<file path="config.mk">
export PLATFORM = asap7
export DESIGN_NAME = trigger_frame_gen
export DESIGN_NICKNAME = d
export VERILOG_FILES = /design/src/rtl/trigger_frame_gen.sv
export SDC_FILE = /design/constraint.sdc
export NUM_CORES = 1
export LEC_CHECK = 0
export ABC_CLOCK_PERIOD_IN_PS = 557
export BUFFER_PORTS_ARGS = -buffer_cell BUFx4_ASAP7_75t_R
export CAP_MARGIN = 5
export CORE_ASPECT_RATIO = 1.5
export CORE_MARGIN = 3
export CORE_UTILIZATION = 65
export CORNER = TC
export CTS_CLUSTER_DIAMETER = 50
export CTS_CLUSTER_SIZE = 40
export DETAILED_ROUTE_END_ITERATION = 6
export PLACE_DENSITY = 0.87
export SYNTH_ARGS = -nofsm -noshare
export SYNTH_HDL_FRONTEND = slang
export SYNTH_SLANG_ARGS = --single-unit
export TNS_END_PERCENT = 30
</file>
<file path="constraint.sdc">
# times in ps, capacitances in fF
create_clock -name clk -period 557 [get_ports clk]
set_clock_uncertainty 10 [all_clocks]
set_input_delay 83.55 -clock clk [delete_from_list [all_inputs] [get_ports clk]]
set_output_delay 83.55 -clock clk [all_outputs]
set_load 2 [all_outputs]
</file>
<file path="src/rtl/trigger_frame_gen.sv">
// Multi-channel trigger frame generator: idle frames by default, BURST_LEN trigger frames per serviced event.
// Optional CRC8 over bytes [1]..[3+P] when TRIGGER_FRAME_CRC8_EN is defined (CRC byte fixed at 0x00 otherwise).
module trigger_frame_gen #(
  parameter int         NUM_CH        = 4,
  parameter int         PAYLOAD_BYTES = 4,
  parameter int         BURST_LEN     = 256,
  parameter logic [7:0] SOP           = 8'h3C,
  parameter logic [7:0] EOP           = 8'hBC,
  parameter logic [7:0] CTRL_BASE     = 8'h30
) (
  input  logic                                      clk,
  input  logic                                      reset,
  input  logic [NUM_CH-1:0]                         trigger_in,
  input  logic                                      tx_ready,
  output logic                                      tx_valid,
  output logic [7:0]                                tx_data,
  output logic                                      tx_sop,
  output logic                                      tx_eop,
  output logic                                      is_trigger,
  output logic [(NUM_CH > 1 ? $clog2(NUM_CH) : 1)-1:0] active_ch,
  output logic [NUM_CH-1:0]                         overrun
);
  localparam int FL    = PAYLOAD_BYTES + 6;
  localparam int IDX_W = $clog2(FL);
  localparam int CH_W  = (NUM_CH > 1) ? $clog2(NUM_CH) : 1;
  localparam int TS_W  = 8 * PAYLOAD_BYTES;
  localparam logic [IDX_W-1:0] LAST_IDX = IDX_W'(FL - 1);
  localparam logic [IDX_W-1:0] CRC_IDX  = IDX_W'(FL - 2);
  localparam logic [IDX_W-1:0] CRC_LAST = IDX_W'(FL - 3);
  localparam logic [7:0]       SEQ_LAST = 8'(BURST_LEN - 1);

  typedef enum logic [1:0] {ST_IDLE, ST_WAIT, ST_TRIG} state_t;

  state_t            state_reg;
  logic              tx_valid_reg;
  logic [IDX_W-1:0]  idx_reg;
  logic              is_trig_reg;
  logic [CH_W-1:0]   active_ch_reg;
  logic [7:0]        seq_reg;
  logic [TS_W-1:0]   burst_ts_reg;
  logic [TS_W-1:0]   ts_cnt_reg;
  logic [NUM_CH-1:0] trig_hist_reg;
  logic [NUM_CH-1:0] pending_reg;
  logic [NUM_CH-1:0] overrun_reg;
  logic [TS_W-1:0]   ts_reg [NUM_CH];

  logic [NUM_CH-1:0] pending_next;
  logic [NUM_CH-1:0] overrun_next;
  logic [NUM_CH-1:0] ts_load;
  logic [NUM_CH-1:0] trig_edge;
  logic [CH_W-1:0]   sel_ch;
  logic [7:0]        crc_byte;
  logic [7:0]        data_next;
  logic              accept;
  logic              frame_done;
  logic              burst_last;
  logic              burst_start;

  assign accept      = tx_valid_reg && tx_ready;
  assign frame_done  = accept && (idx_reg == LAST_IDX);
  assign burst_last  = (seq_reg == SEQ_LAST);
  assign burst_start = frame_done && ((state_reg == ST_WAIT) ||
                       ((state_reg == ST_TRIG) && burst_last && (|pending_reg)));
  assign trig_edge   = trigger_in & ~trig_hist_reg;

  always_comb begin
    sel_ch = '0;
    for (int i = NUM_CH - 1; i >= 0; i--) begin
      if (pending_reg[i]) sel_ch = CH_W'(i);
    end
  end

  // A pending bit being cleared by this cycle's burst start no longer counts as pending,
  // so an edge arriving on that same cycle is a fresh event rather than an overrun.
  generate
    for (genvar gi = 0; gi < NUM_CH; gi++) begin : g_ch
      logic still_pending;
      assign still_pending    = pending_reg[gi] && !(burst_start && (sel_ch == CH_W'(gi)));
      assign pending_next[gi] = trig_edge[gi] || still_pending;
      assign overrun_next[gi] = overrun_reg[gi] || (trig_edge[gi] && still_pending);
      assign ts_load[gi]      = trig_edge[gi] && !still_pending;
    end
  endgenerate

  always_ff @(posedge clk) begin
    if (reset) begin
      tx_valid_reg  <= 1'b0;
      idx_reg       <= '0;
      state_reg     <= ST_IDLE;
      is_trig_reg   <= 1'b0;
      active_ch_reg <= '0;
      seq_reg       <= '0;
      burst_ts_reg  <= '0;
      ts_cnt_reg    <= '0;
      trig_hist_reg <= '1;
      pending_reg   <= '0;
      overrun_reg   <= '0;
      for (int i = 0; i < NUM_CH; i++) ts_reg[i] <= '0;
    end else begin
      tx_valid_reg  <= 1'b1;
      ts_cnt_reg    <= ts_cnt_reg + TS_W'(1);
      trig_hist_reg <= trigger_in;
      pending_reg   <= pending_next;
      overrun_reg   <= overrun_next;
      for (int i = 0; i < NUM_CH; i++) begin
        if (ts_load[i]) ts_reg[i] <= ts_cnt_reg;
      end
      if (accept) idx_reg <= frame_done ? '0 : idx_reg + IDX_W'(1);

      case (state_reg)
        ST_IDLE: if (|pending_reg) state_reg <= ST_WAIT;
        ST_WAIT: state_reg <= ST_WAIT;
        ST_TRIG: begin
          if (frame_done) begin
            if (!burst_last) begin
              seq_reg <= seq_reg + 8'd1;
            end else if (!(|pending_reg)) begin
              state_reg   <= ST_IDLE;
              is_trig_reg <= 1'b0;
            end
          end
        end
        default: state_reg <= ST_IDLE;
      endcase

      // Burst start snapshots the channel timestamp so a re-queued event cannot alter this burst.
      if (burst_start) begin
        state_reg     <= ST_TRIG;
        is_trig_reg   <= 1'b1;
        active_ch_reg <= sel_ch;
        seq_reg       <= '0;
        burst_ts_reg  <= ts_reg[sel_ch];
      end
    end
  end

`ifdef TRIGGER_FRAME_CRC8_EN
  logic [7:0] crc_reg;

  function automatic logic [7:0] crc8_step(input logic [7:0] crc, input logic [7:0] data);
    logic [7:0] r;
    r = crc ^ data;
    for (int b = 0; b < 8; b++) r = r[7] ? ((r << 1) ^ 8'h07) : (r << 1);
    return r;
  endfunction

  always_ff @(posedge clk) begin
    if (reset) begin
      crc_reg <= 8'h00;
    end else if (accept && (idx_reg != '0) && (idx_reg <= CRC_LAST)) begin
      crc_reg <= crc8_step(crc_reg, tx_data);
    end else if (frame_done) begin
      crc_reg <= 8'h00;
    end
  end

  assign crc_byte = crc_reg;
`else
  assign crc_byte = 8'h00;
`endif

  always_comb begin
    data_next = 8'h00;
    if (idx_reg == '0) begin
      data_next = SOP;
    end else if (idx_reg == LAST_IDX) begin
      data_next = EOP;
    end else if (idx_reg == CRC_IDX) begin
      data_next = crc_byte;
    end else if (is_trig_reg) begin
      if (idx_reg == IDX_W'(1)) data_next = seq_reg;
      if (idx_reg == IDX_W'(2)) data_next = CTRL_BASE | 8'(active_ch_reg);
      for (int k = 0; k < PAYLOAD_BYTES; k++) begin
        if (idx_reg == IDX_W'(4 + k)) data_next = burst_ts_reg[8*(PAYLOAD_BYTES-1-k) +: 8];
      end
    end
  end

  assign tx_valid   = tx_valid_reg;
  assign tx_data    = data_next;
  assign tx_sop     = (idx_reg == '0);
  assign tx_eop     = (idx_reg == LAST_IDX);
  assign is_trigger = is_trig_reg;
  assign active_ch  = active_ch_reg;
  assign overrun    = overrun_reg;
endmodule

</file>
# ---- Yosys cells after proc, flatten, opt, wreduce, memory -nomap -nowiden
# Memory sizes are Yosys's and may differ from the RTL's. A register that Yosys moved wholly into a read port is not among the register bits.
# Cells that the tools add are included.
dict set report totals {
  reg_bits 62
  ram_bits 128
  inputBits 7
  output_inout_bits 18
  n_memories 1
}
# memory words word_bits rd rd_clocked_by_memory_dff wr line_no
set memory_table {}
lappend memory_table {ts_reg 4 32 1 1 4 45} ;# logic [TS_W-1:0] ts_reg [NUM_CH];
dict set report op_classes {
  addsub 3
  eq_ne 23
  muxes 45
  bitwise_logic 7
  n_reduce_logical 50
}
# cell n
set ops {}
lappend ops {{two-way mux 32 bit} 4}
lappend ops {{two-way mux 8 bit} 10}
lappend ops {{adder 32 x 1 -> 32 bit (second input constant)} 1}
lappend ops {{logical AND 1 bit} 21}
lappend ops {{two-way mux 1 bit} 20}
lappend ops {{two-way mux 2 bit} 9}
lappend ops {{== test 4 x 3 -> 1 bit (second input constant)} 4}
lappend ops {{inequality test 3 bit (second input constant)} 4}
lappend ops {{AND reduction 4 bit} 3}
lappend ops {{inequality test 2 bit (second input constant)} 5}
lappend ops {{logical OR 1 bit} 9}
lappend ops {{adder 8 x 1 -> 8 bit (second input constant)} 1}
lappend ops {{== test 4 bit (second input constant)} 2}
lappend ops {{== test 8 bit (second input constant)} 1}
lappend ops {{logical NOT 1 bit} 8}
lappend ops {{== test 2 bit (second input constant)} 3}
lappend ops {{case mux 2 bit (3 select lines)} 1}
lappend ops {{nonzero test 2 bit} 3}
lappend ops {{adder 4 x 1 -> 4 bit (second input constant)} 1}
lappend ops {{bitwise AND 4 bit} 1}
lappend ops {{== test 2 x 1 -> 1 bit (second input constant)} 2}
lappend ops {{== test 4 x 1 -> 1 bit (second input constant)} 1}
lappend ops {{== test 4 x 2 -> 1 bit (second input constant)} 1}
lappend ops {{logical NOT 2 bit} 2}
lappend ops {{other kinds (8)} 11}

# ---- Longest topological paths before layout
# Gate-level depths: netlist (run 1).
dict set report logic_depth {
  word_depth 14
  ltp_mapped 10
  ltp_nobuf 6
}

# ---- Least setup slack after synthesis (run 1)
# No wires, ideal clock.
dict set report synth_path {
  kind {register to register}
  start {register ts_cnt_reg[3]}
  end {register ts_cnt_reg[23]}
  arrival_time_ps 321.3
  t_required_ps 540.2
  setup_slack_ps 218.9
  path_stages_with_launch 8
  path_buffers 2
  path_cell_list {DFFHQNx1 -> BUFx6f -> OR5x1 -> OR3x1 -> BUFx6f -> OR3x2 -> OR5x1 -> OA211x2}
}
dict set report synth_via {
  elab_chain_len 1
}
# element line_no
set synth_rtl {}
lappend synth_rtl {{start, declared} 41} ;# logic [TS_W-1:0] ts_cnt_reg;
lappend synth_rtl {{start signal, assigned} 101} ;# ts_cnt_reg <= ts_cnt_reg + TS_W'(1);
lappend synth_rtl {{adder 32 x 1 -> 32 bit} 101}
# No other way between the ends.
# A chain may end at the register's enable or synchronous reset.

# ---- Worst setup path in the final report (run 1)
dict set report layout_path {
  start {register idx_reg[0]}
  end {output port tx_data[5]}
}
dict set report layout_via {
  elab_chain_len 11
}
# element line_no
set layout_rtl {}
lappend layout_rtl {{start, declared} 36} ;# logic [IDX_W-1:0] idx_reg;
lappend layout_rtl {{start signal, assigned} 108} ;# if (accept) idx_reg <= frame_done ? '0 : idx_reg + IDX_W'(1);
lappend layout_rtl {{== test 4 x 1 -> 1 bit} 171} ;# if (idx_reg == IDX_W'(1)) data_next = seq_reg;
lappend layout_rtl {{two-way mux 8 bit} 171}
lappend layout_rtl {{two-way mux 8 bit} 172} ;# if (idx_reg == IDX_W'(2)) data_next = CTRL_BASE | 8'(active_ch_reg);
lappend layout_rtl {{two-way mux 8 bit (4 in series)} 174} ;# if (idx_reg == IDX_W'(4 + k)) data_next = burst_ts_reg[8*(PAYLOAD_BYTES-1-k) +: 8];
lappend layout_rtl {{two-way mux 8 bit} 170} ;# end else if (is_trig_reg) begin
lappend layout_rtl {{two-way mux 8 bit} 168} ;# end else if (idx_reg == CRC_IDX) begin
lappend layout_rtl {{two-way mux 8 bit} 166} ;# end else if (idx_reg == LAST_IDX) begin
lappend layout_rtl {{two-way mux 8 bit (*)} 164} ;# if (idx_reg == '0) begin
lappend layout_rtl {{end, declared} 16} ;# output logic [7:0] tx_data,
# Every way passes the cells marked *; elsewhere a longest branch is shown, timed or not.

==> summary.txt, run 1 <==
post-layout min period: 496 ps
RSZ-0062 raised after global routing: no
Max Cap Viol: 0
CP Launch Type: register
Logic pwr share: 16.3%
grt total ovfl: 0
most common cell after layout, fill and taps aside: DFFHQNx1
CP Buf/Inv Count: 2
Worst Path Arrival: 402 ps
Crit path largest cell delay: 105 ps
first-pass GRT wire length: 5480 um
worst vdd ir: 2590 uV
Syn Nets: 1142
top cells by area, synth: DFFHQNx1 40%, AND3x1 8.5%, AOI221x1 8.0%
Reg2Reg Depth: 6
post-synthesis compound-gate area fraction: 34.8%
drt drc: 0
sequential fraction of the synthesis area: 39.7%
CTS tree: built
CP cell instances: OR3x1, INVx2, NOR2x1, NAND2x1, BUFx4
Worst EP required: 463 ps
Synth Area per Inst: 0.144 um2
CTS Buffer Depth: 3
most frequent cells in the layout: 222 x DFFHQNx1, 158 x AND3x1, 78 x OA21x2
Max Used Layer: M5
DP Area: 161 um2
Slew Limit Fails: 0
num rows: 70
Cell Pwr Density: 5030 nW/um2
xor/xnor share of the synthesized area: 0.688%
Yosys Warn Count: 1
root buffer cell: BUFx4
critical path depth: 5
hold path depth: 2
Area Growth Syn to Fin: 0.0263%
Clk pwr share: 23.5%
kind of critical path: register to output pin
largest net degree at the start of global routing: 83
starting DRC count in detailed routing: 322
Worst-Skew Late Latency: 97 ps
commonest register cell after synthesis: DFFHQNx1
status: complete, no violations
# setup viols final: 0
layout cell share with drive strength beyond 1: 25.0%
CTS H-Tree Depth: 1
Final Cell Area: 163 um2
slowest CP cell: DFFHQNx1
clk sink count: 222
Internal: 592 uW
ant diodes: 0
ANT nets after route: 0
largest family of logic cells by synthesized area: compound AO/OA/AOI/OAI gates
Post-CTS Setup Inserts: 0
DIE WIDTH: 18.9 um
hold slack: 10.9 ps
Die Area: 481 um2
Synth area leader: DFFHQNx1
critical path capture point type: output pin
post-synthesis async set-or-reset flop share: 0%
actual slew at the worst max-slew pin: 279 ps
leak pwr: 138 nW
IO Pins: 25
RePlAce Congestion: 0.585
HPWL Detailed: 2130 um
Synth Instances: 1135
CTS Hold Bufs: 0
final core utilization: 66.9%
hold crit path type: input pin to register
Total Power: 822 uW
cts bufs inserted: 9
Largest register FFs: 128
DR vias/cell: 9.46
FMAX: 2020 MHz
gr usage total: 8.43%
Synth Cell Area: 163 um2
WL M4: 370 um
final wirelength: 3480 um
CP top delay family: simple AND/OR/NAND/NOR gates
P_sw: 230 uW
Initial Utilization: 66.9%
vias: 11300
core area: 244 um2
switching share of power: 28.0%
fin nets: 1061
port buffer count: 24
Synth cell types: 37
Fin. Hold Viols: 0
Die Span Y: 25.4 um
vias in the first global route: 10200
Flop pwr share: 60.2%
WL M2: 1180 um
cts repair resizes: 0
adder-cell share of the synthesized area: 0%
number of synthesized register bits: 222
M3 WL: 1860 um
Synth top area share: 39.7%
Avg WL per Cell: 2.92 um
Clock transition at path regs: 42 ps
TritonRoute pass-1 iters: 4
Slew Limit Headroom: 12.9%
Simple-Gate Fraction of Synth Area: 17.7%
crit share post-route: 89.0%
setup TNS: 0 ps
crit path max fanout: 17
==> power by group through the flow <==
stage	registers (mW)	clock network, mW	logic (mW)
after floorplan	0.513	0	0.121
after global placement	0.516	0	0.131
after detailed placement	0.517	0	0.132
after CTS	0.495	0.191	0.132
after global routing	0.496	0.203	0.138
final	0.495	0.193	0.134
==> worst register-to-register path: cells and delay by family, from the launching register on <==
kind	cells	stage delay [ps]
AO/OA/AOI/OAI	2	93
AND/OR/NAND/NOR	2	115
flip-flops	1	105
buffers and inverters	2	111
==> worst paths after layout <==
kind / from / to / slack [ps]
hold reg to reg: overrun[2] / overrun[2] / 41
hold / removal: trigger_in[3] / trig_hist_reg[3] / 11
setup / recovery: idx_reg[0] / tx_data[5] / 61
setup reg to reg: idx_reg[0] / ts_reg[1][20] / 104
==> routing by layer <==
layer / up-vias / GRT usage, %
M1: 4097 / -
M6: 0 / 0
M3: 813 / 18.9
M5: 0 / 1.42
M2: 6312 / 18.7
M4: 60 / 1.17
M7: - / 0
==> metrics by stage <==
step           setup slack (ps)  instances
2_1_floorplan               219       1135
3_5_place_dp                130       1182
4_1_cts                    62.9       1192
3_3_place_gp                137       1182
6_report                   61.4       1193
5_1_grt                    44.7       1193
==> Yosys cell counts, types with 7 or more instances <==
cell and number:
DFFHQNx1 222, AND3x1 158, BUFx2 132, OA21x2 78
AOI221x1 64, AO21x1 46, OR2x2 44, OA211x2 43
AOI21x1 40, AOI211x1 38, OAI22x1 34, AO221x1 33
NAND2x1 32, OR3x1 28, INVx1 24, OAI21x1 22
OR4x1 20, AND2x2 16, NOR2x1 10, AND4x1 7
==> cells by family (layout without fill, tap and decap cells) <==
kind of cell / count (synthesis) / count (layout)
buffers and inverters: 165 / 83
AOI/OAI and AO/OA: 418 / 418
xor gates and xnor gates: 7 / 7
and+or+nand+nor: 323 / 323
DFF: 222 / 222
==> layout make-up <==
| type | instances | area, um2 |
|---|---|---|
| multi-input combinational | 748 | 86.9 |
| fill | 1180 | 80.7 |
| sequential | 222 | 64.7 |
| timing repair buffer | 48 | 4.65 |
| tap | 140 | 4.08 |
| clock buffer | 9 | 1.36 |
| inverter | 25 | 1.11 |
| clock inverter | 1 | 0.408 |
No activity file was read; power rests on OpenSTA's default activity.
==> run 2: changes to the inputs <==
--- a/config.mk
+++ b/config.mk
@@ -8,14 +8,16 @@
 export ABC_CLOCK_PERIOD_IN_PS = 557
 export BUFFER_PORTS_ARGS = -buffer_cell BUFx4_ASAP7_75t_R
 export CAP_MARGIN = 5
+export CELL_PAD_IN_SITES_DETAIL_PLACEMENT = 1
+export CELL_PAD_IN_SITES_GLOBAL_PLACEMENT = 2
 export CORE_ASPECT_RATIO = 1.5
 export CORE_MARGIN = 3
-export CORE_UTILIZATION = 65
+export CORE_UTILIZATION = 47
 export CORNER = TC
 export CTS_CLUSTER_DIAMETER = 50
 export CTS_CLUSTER_SIZE = 40
 export DETAILED_ROUTE_END_ITERATION = 6
-export PLACE_DENSITY = 0.87
+export PLACE_DENSITY = 0.9
 export SYNTH_ARGS = -nofsm -noshare
 export SYNTH_HDL_FRONTEND = slang
 export SYNTH_SLANG_ARGS = --single-unit
==> run 2 against run 1 <==
  * Critical path depth increased by 1
  * Non-clock buffer count is the same
  * Power grew 7.4%
  * Final area rose by 1.5%
  * Hold slack improved by 10 ps
  * Final cell count up 2.2%
  * Routed wire length is 15% higher
  * Largest cell class unchanged
  * Highest routed layer unchanged
==> summary.txt, run 2 (synthesis results as in run 1) <==
status: complete, no violations
DR vias/cell: 9.15
kind of critical path: register to output pin
first-pass GRT wire length: 5970 um
actual slew at the worst max-slew pin: 250 ps
Cell Pwr Density: 5330 nW/um2
starting DRC count in detailed routing: 244
cts repair resizes: 0
DIE WIDTH: 21.2 um
layout cell share with drive strength beyond 1: 25.2%
CTS Hold Bufs: 0
RSZ-0062 raised after global routing: no
most common cell after layout, fill and taps aside: DFFHQNx1
Slew Limit Fails: 0
# setup viols final: 0
Reg2Reg Setup Slack: 131 ps
FMAX: 2060 MHz
drt drc: 0
worst vdd ir: 3540 uV
worst setup path start: idx_reg[2]
CTS Buffer Depth: 3
vias: 11200
clk sink count: 222
grt total ovfl: 0
CP Launch Type: register
hold crit path type: input pin to register
crit path max fanout: 12
post-layout min period: 485 ps
Final Cell Area: 166 um2
Die Area: 611 um2
vias in the first global route: 10200
Final Non-Filler Cells: 1219
HPWL Detailed: 2480 um
port buffer count: 24
Post-CTS Setup Inserts: 0
CTS tree: built
Fin. Hold Viols: 0
cts bufs inserted: 9
RePlAce Congestion: 0.552
crit path to: tx_data[4]
Total Power: 883 uW
worst reg2reg path startpoint: idx_reg[2]
placed instance count: 1208
Worst-Skew Late Latency: 81 ps
Layout fillers: 1980
final wirelength: 4000 um
ANT nets after route: 0
M3 WL: 2230 um
Reg2Reg Depth: 7
Max Cap Viol: 0
num rows: 83
Worst Path Arrival: 391 ps
gr usage total: 7.46%
WL M4: 259 um
TritonRoute pass-1 iters: 4
crit share post-route: 87.0%
final core utilization: 48.7%
WL M2: 1480 um
Worst EP required: 463 ps
Clock transition at path regs: 31 ps
Crit Reg-Reg Endpoint: ts_reg[0][9]
Slew Limit Headroom: 21.9%
Area Growth Syn to Fin: 1.55%
core area: 340 um2
Initial Utilization: 48.0%
root buffer cell: BUFx8
leak pwr: 142 nW
Avg WL per Cell: 3.28 um
CTS H-Tree Depth: 1
critical path capture point type: output pin
largest net degree at the start of global routing: 142
Die Span Y: 28.8 um
IO Pins: 25
ant diodes: 0
DP Area: 162 um2
most frequent cells in the layout: 222 x DFFHQNx1, 158 x AND3x1, 78 x OA21x2
Largest register FFs: 128
setup TNS: 0 ps
fin nets: 1061
run 2: cell count changes in the layout (fill, tap and decap cells not counted):
cell     before  now
BUFx3        21   18
AO221x1      33   32
BUFx2         1    0
AO221x2       0    1
INVx2         1    2
INVx1        24   23
BUFx16f       0    6
BUFx10        0    1
BUFx6f        2    4
BUFx4        27   24
BUFx8         6    3
BUFx24        0    1
run 2: critical path, cell delays in order (launching register included):
cell and delay [ps]:
DFFHQNx1 95, NAND2x1 22, OR3x1 58, INVx2 41
NOR2x1 40, NAND2x1 23, BUFx4 29
run 2: how the worst min path moves through the flow:
stage | end | slack (ps) | cells past startpoint | start
after floorplan | ts_reg[0][3] | 40 | 1 | ts_reg[0][3]
after global placement | overrun[2] | 42 | 1 | overrun[2]
after detailed placement | ts_reg[0][0] | 42 | 1 | ts_reg[0][0]
after CTS | active_ch[0] | 20 | 2 | reset
after global routing | active_ch[0] | 22 | 2 | reset
final | active_ch[0] | 21 | 2 | reset
run 2: layer usage:
metal,part of all wire (%),GRT usage [%],vias up
M1,-,-,4097
M2,37,15.8,6534
M3,56,17.9,505
M4,6.5,0.911,19
M5,0.75,0.687,0
M6,0,0,0
M7,0,0,-
run 2: per-stage QoR:
step | hold slack, ps | setup WS [ps]
after floorplan | 40.3 | 219
after CTS | 20.2 | 75.4
after global placement | 41.9 | 159
after detailed placement | 42.2 | 155
final | 21.0 | 72.3
after global routing | 21.8 | 60.4
run 2: final cells by class:
cell class	instances	area, um2	area share (%)
inverter	25	1.12	0.677
multi-input combinational	748	86.9	52.5
timing repair buffer	48	5.25	3.17
sequential	222	64.7	39.1
clock inverter	1	0.408	0.246
tap	166	4.84	2.92
clock buffer	9	2.45	1.48
run 2: power breakdown:
group	switching (mW)	leakage (nW)	internal, mW
clock network	0.152	4.15	0.0977
logic	0.0794	88.5	0.0570
registers	0.0109	49.0	0.486
total	0.242	142	0.640
==> run 3: changes to the inputs <==
--- a/config.mk
+++ b/config.mk
@@ -11,7 +11,7 @@
 export CELL_PAD_IN_SITES_DETAIL_PLACEMENT = 1
 export CELL_PAD_IN_SITES_GLOBAL_PLACEMENT = 2
 export CORE_ASPECT_RATIO = 1.5
-export CORE_MARGIN = 3
+export CORE_MARGIN = 1
 export CORE_UTILIZATION = 47
 export CORNER = TC
 export CTS_CLUSTER_DIAMETER = 50
==> run 3 against run 2 <==
  * Critical path depth is the same
  * Sequential cell count is the same
  * Non-clock buffer count shrank 1
  * Count of clock-buffer cells in the layout is the same
  * Routed wire length shrank 2.0%
  * Clock power is essentially flat
  * Critical path type unchanged
  * Highest routed layer unchanged
==> summary.txt, run 3 (synthesis results as in run 1) <==
status: complete, no violations
Post-CTS Setup Inserts: 0
placed instance count: 1210
# setup viols final: 0
core area: 344 um2
Worst-Skew Late Latency: 80 ps
Initial Utilization: 47.4%
Crit Reg-Reg Endpoint: ts_reg[2][11]
DIE WIDTH: 17.2 um
hold crit path type: input pin to register
gr usage total: 10.7%
vias: 11000
ant diodes: 0
HPWL Detailed: 2480 um
setup TNS: 0 ps
CP Launch Type: register
Clock transition at path regs: 26 ps
starting DRC count in detailed routing: 307
P_sw: 243 uW
num rows: 84
Slew Limit Headroom: 23.8%
hold path depth: 2
worst vdd ir: 3610 uV
Fin. Hold Viols: 0
CP top delay family: simple AND/OR/NAND/NOR gates
TritonRoute pass-1 iters: 4
RePlAce Congestion: 0.583
port buffer count: 24
Internal: 639 uW
WL M2: 1380 um
CP cell instances: NAND2x1, OR3x1, INVx2, NOR2x1, NAND2x1, BUFx4
CTS Hold Bufs: 0
M3 WL: 2240 um
Hold Crit Start: trigger_in[3]
Final Cell Area: 165 um2
Crit path largest cell delay: 94 ps
Worst EP required: 463 ps
most common cell after layout, fill and taps aside: DFFHQNx1
FMAX: 2060 MHz
largest net degree at the start of global routing: 126
first-pass GRT wire length: 5880 um
RSZ-0062 raised after global routing: no
Clk pwr share: 28.3%
Max Cap Viol: 0
cts bufs inserted: 9
Die Area: 427 um2
CP Buf/Inv Count: 2
cts repair resizes: 0
ANT nets after route: 0
DP Area: 162 um2
leak pwr: 141 nW
Cell Pwr Density: 5340 nW/um2
root buffer cell: BUFx8
CTS H-Tree Depth: 1
final wirelength: 3920 um
grt total ovfl: 0
slowest CP cell: DFFHQNx1
Area Growth Syn to Fin: 1.28%
fin nets: 1060
vias in the first global route: 10300
Die Span Y: 24.8 um
kind of critical path: register to output pin
switching share of power: 27.5%
crit share post-route: 87.3%
DR vias/cell: 9.02
IO Pins: 25
layout cell share with drive strength beyond 1: 25.1%
Worst Path Arrival: 393 ps
WL M4: 229 um
Largest register FFs: 128
clk sink count: 222
final core utilization: 48.0%
Logic pwr share: 15.4%
Reg2Reg Depth: 6
Slew Limit Fails: 0
actual slew at the worst max-slew pin: 244 ps
CTS tree: built
CTS Buffer Depth: 3
Max Used Layer: M5
critical path capture point type: output pin
Avg WL per Cell: 3.21 um
Reg2Reg Setup Slack: 115 ps
most frequent cells in the layout: 222 x DFFHQNx1, 158 x AND3x1, 78 x OA21x2
Flop pwr share: 56.3%
CP dominant cell by count: NAND2x1
worst reg2reg path startpoint: pending_reg[0]
Final Non-Filler Cells: 1220
post-layout min period: 486 ps
crit path max fanout: 12
drt drc: 0
WHS Endpoint: trig_hist_reg[3]
run 3: changes by cell type in the layout (fill, tap and decap cells not counted), sizes merged:
cell / change
BUF: -1
run 3: power groups by stage:
stage | combinational (mW) | clock (mW) | sequential (mW)
finish | 0.136 | 0.250 | 0.497
detailed placement | 0.135 | 0 | 0.517
floorplan | 0.121 | 0 | 0.513
CTS | 0.135 | 0.250 | 0.497
global route | 0.141 | 0.261 | 0.497
global placement | 0.134 | 0 | 0.517
run 3: worst max-delay path by stage:
stage                               from        endpoint  slack [ps]  cells past startpoint
after floorplan            ts_cnt_reg[3]  ts_cnt_reg[23]         219                      7
after global placement    pending_reg[0]    ts_reg[2][3]         134                      6
after detailed placement  pending_reg[0]    ts_reg[2][0]         131                      6
after CTS                     idx_reg[2]      tx_data[4]          70                      6
after global routing          idx_reg[2]      tx_data[4]          53                      6
final                         idx_reg[2]      tx_data[4]          71                      6
run 3: final cells by class:
type | instances | area (um2)
Clock buffer | 9 | 2.45
Clock inverter | 1 | 0.408
Fill cell | 2038 | 179
Inverter | 25 | 1.12
Multi-Input combinational cell | 748 | 86.9
Sequential cell | 222 | 64.7
Tap cell | 168 | 4.90
Timing Repair Buffer | 47 | 4.75
run 3: layer usage:
metal / vias up / GRT usage [%]
M3: 512 / 25.8
M1: 4095 / -
M6: 0 / 0
M4: 33 / 0.935
M5: 0 / 1.81
M7: - / 0
M2: 6363 / 22.7
run 3: stage by stage:
step | worst slack (ps) | hold WS, ps | power [mW]
floorplan | 219 | 40.3 | 0.634
global placement | 134 | 42.0 | 0.650
detailed placement | 131 | 42.2 | 0.652
CTS | 70.1 | 23.8 | 0.882
global route | 53.4 | 21.6 | 0.899
finish | 70.6 | 25.1 | 0.882
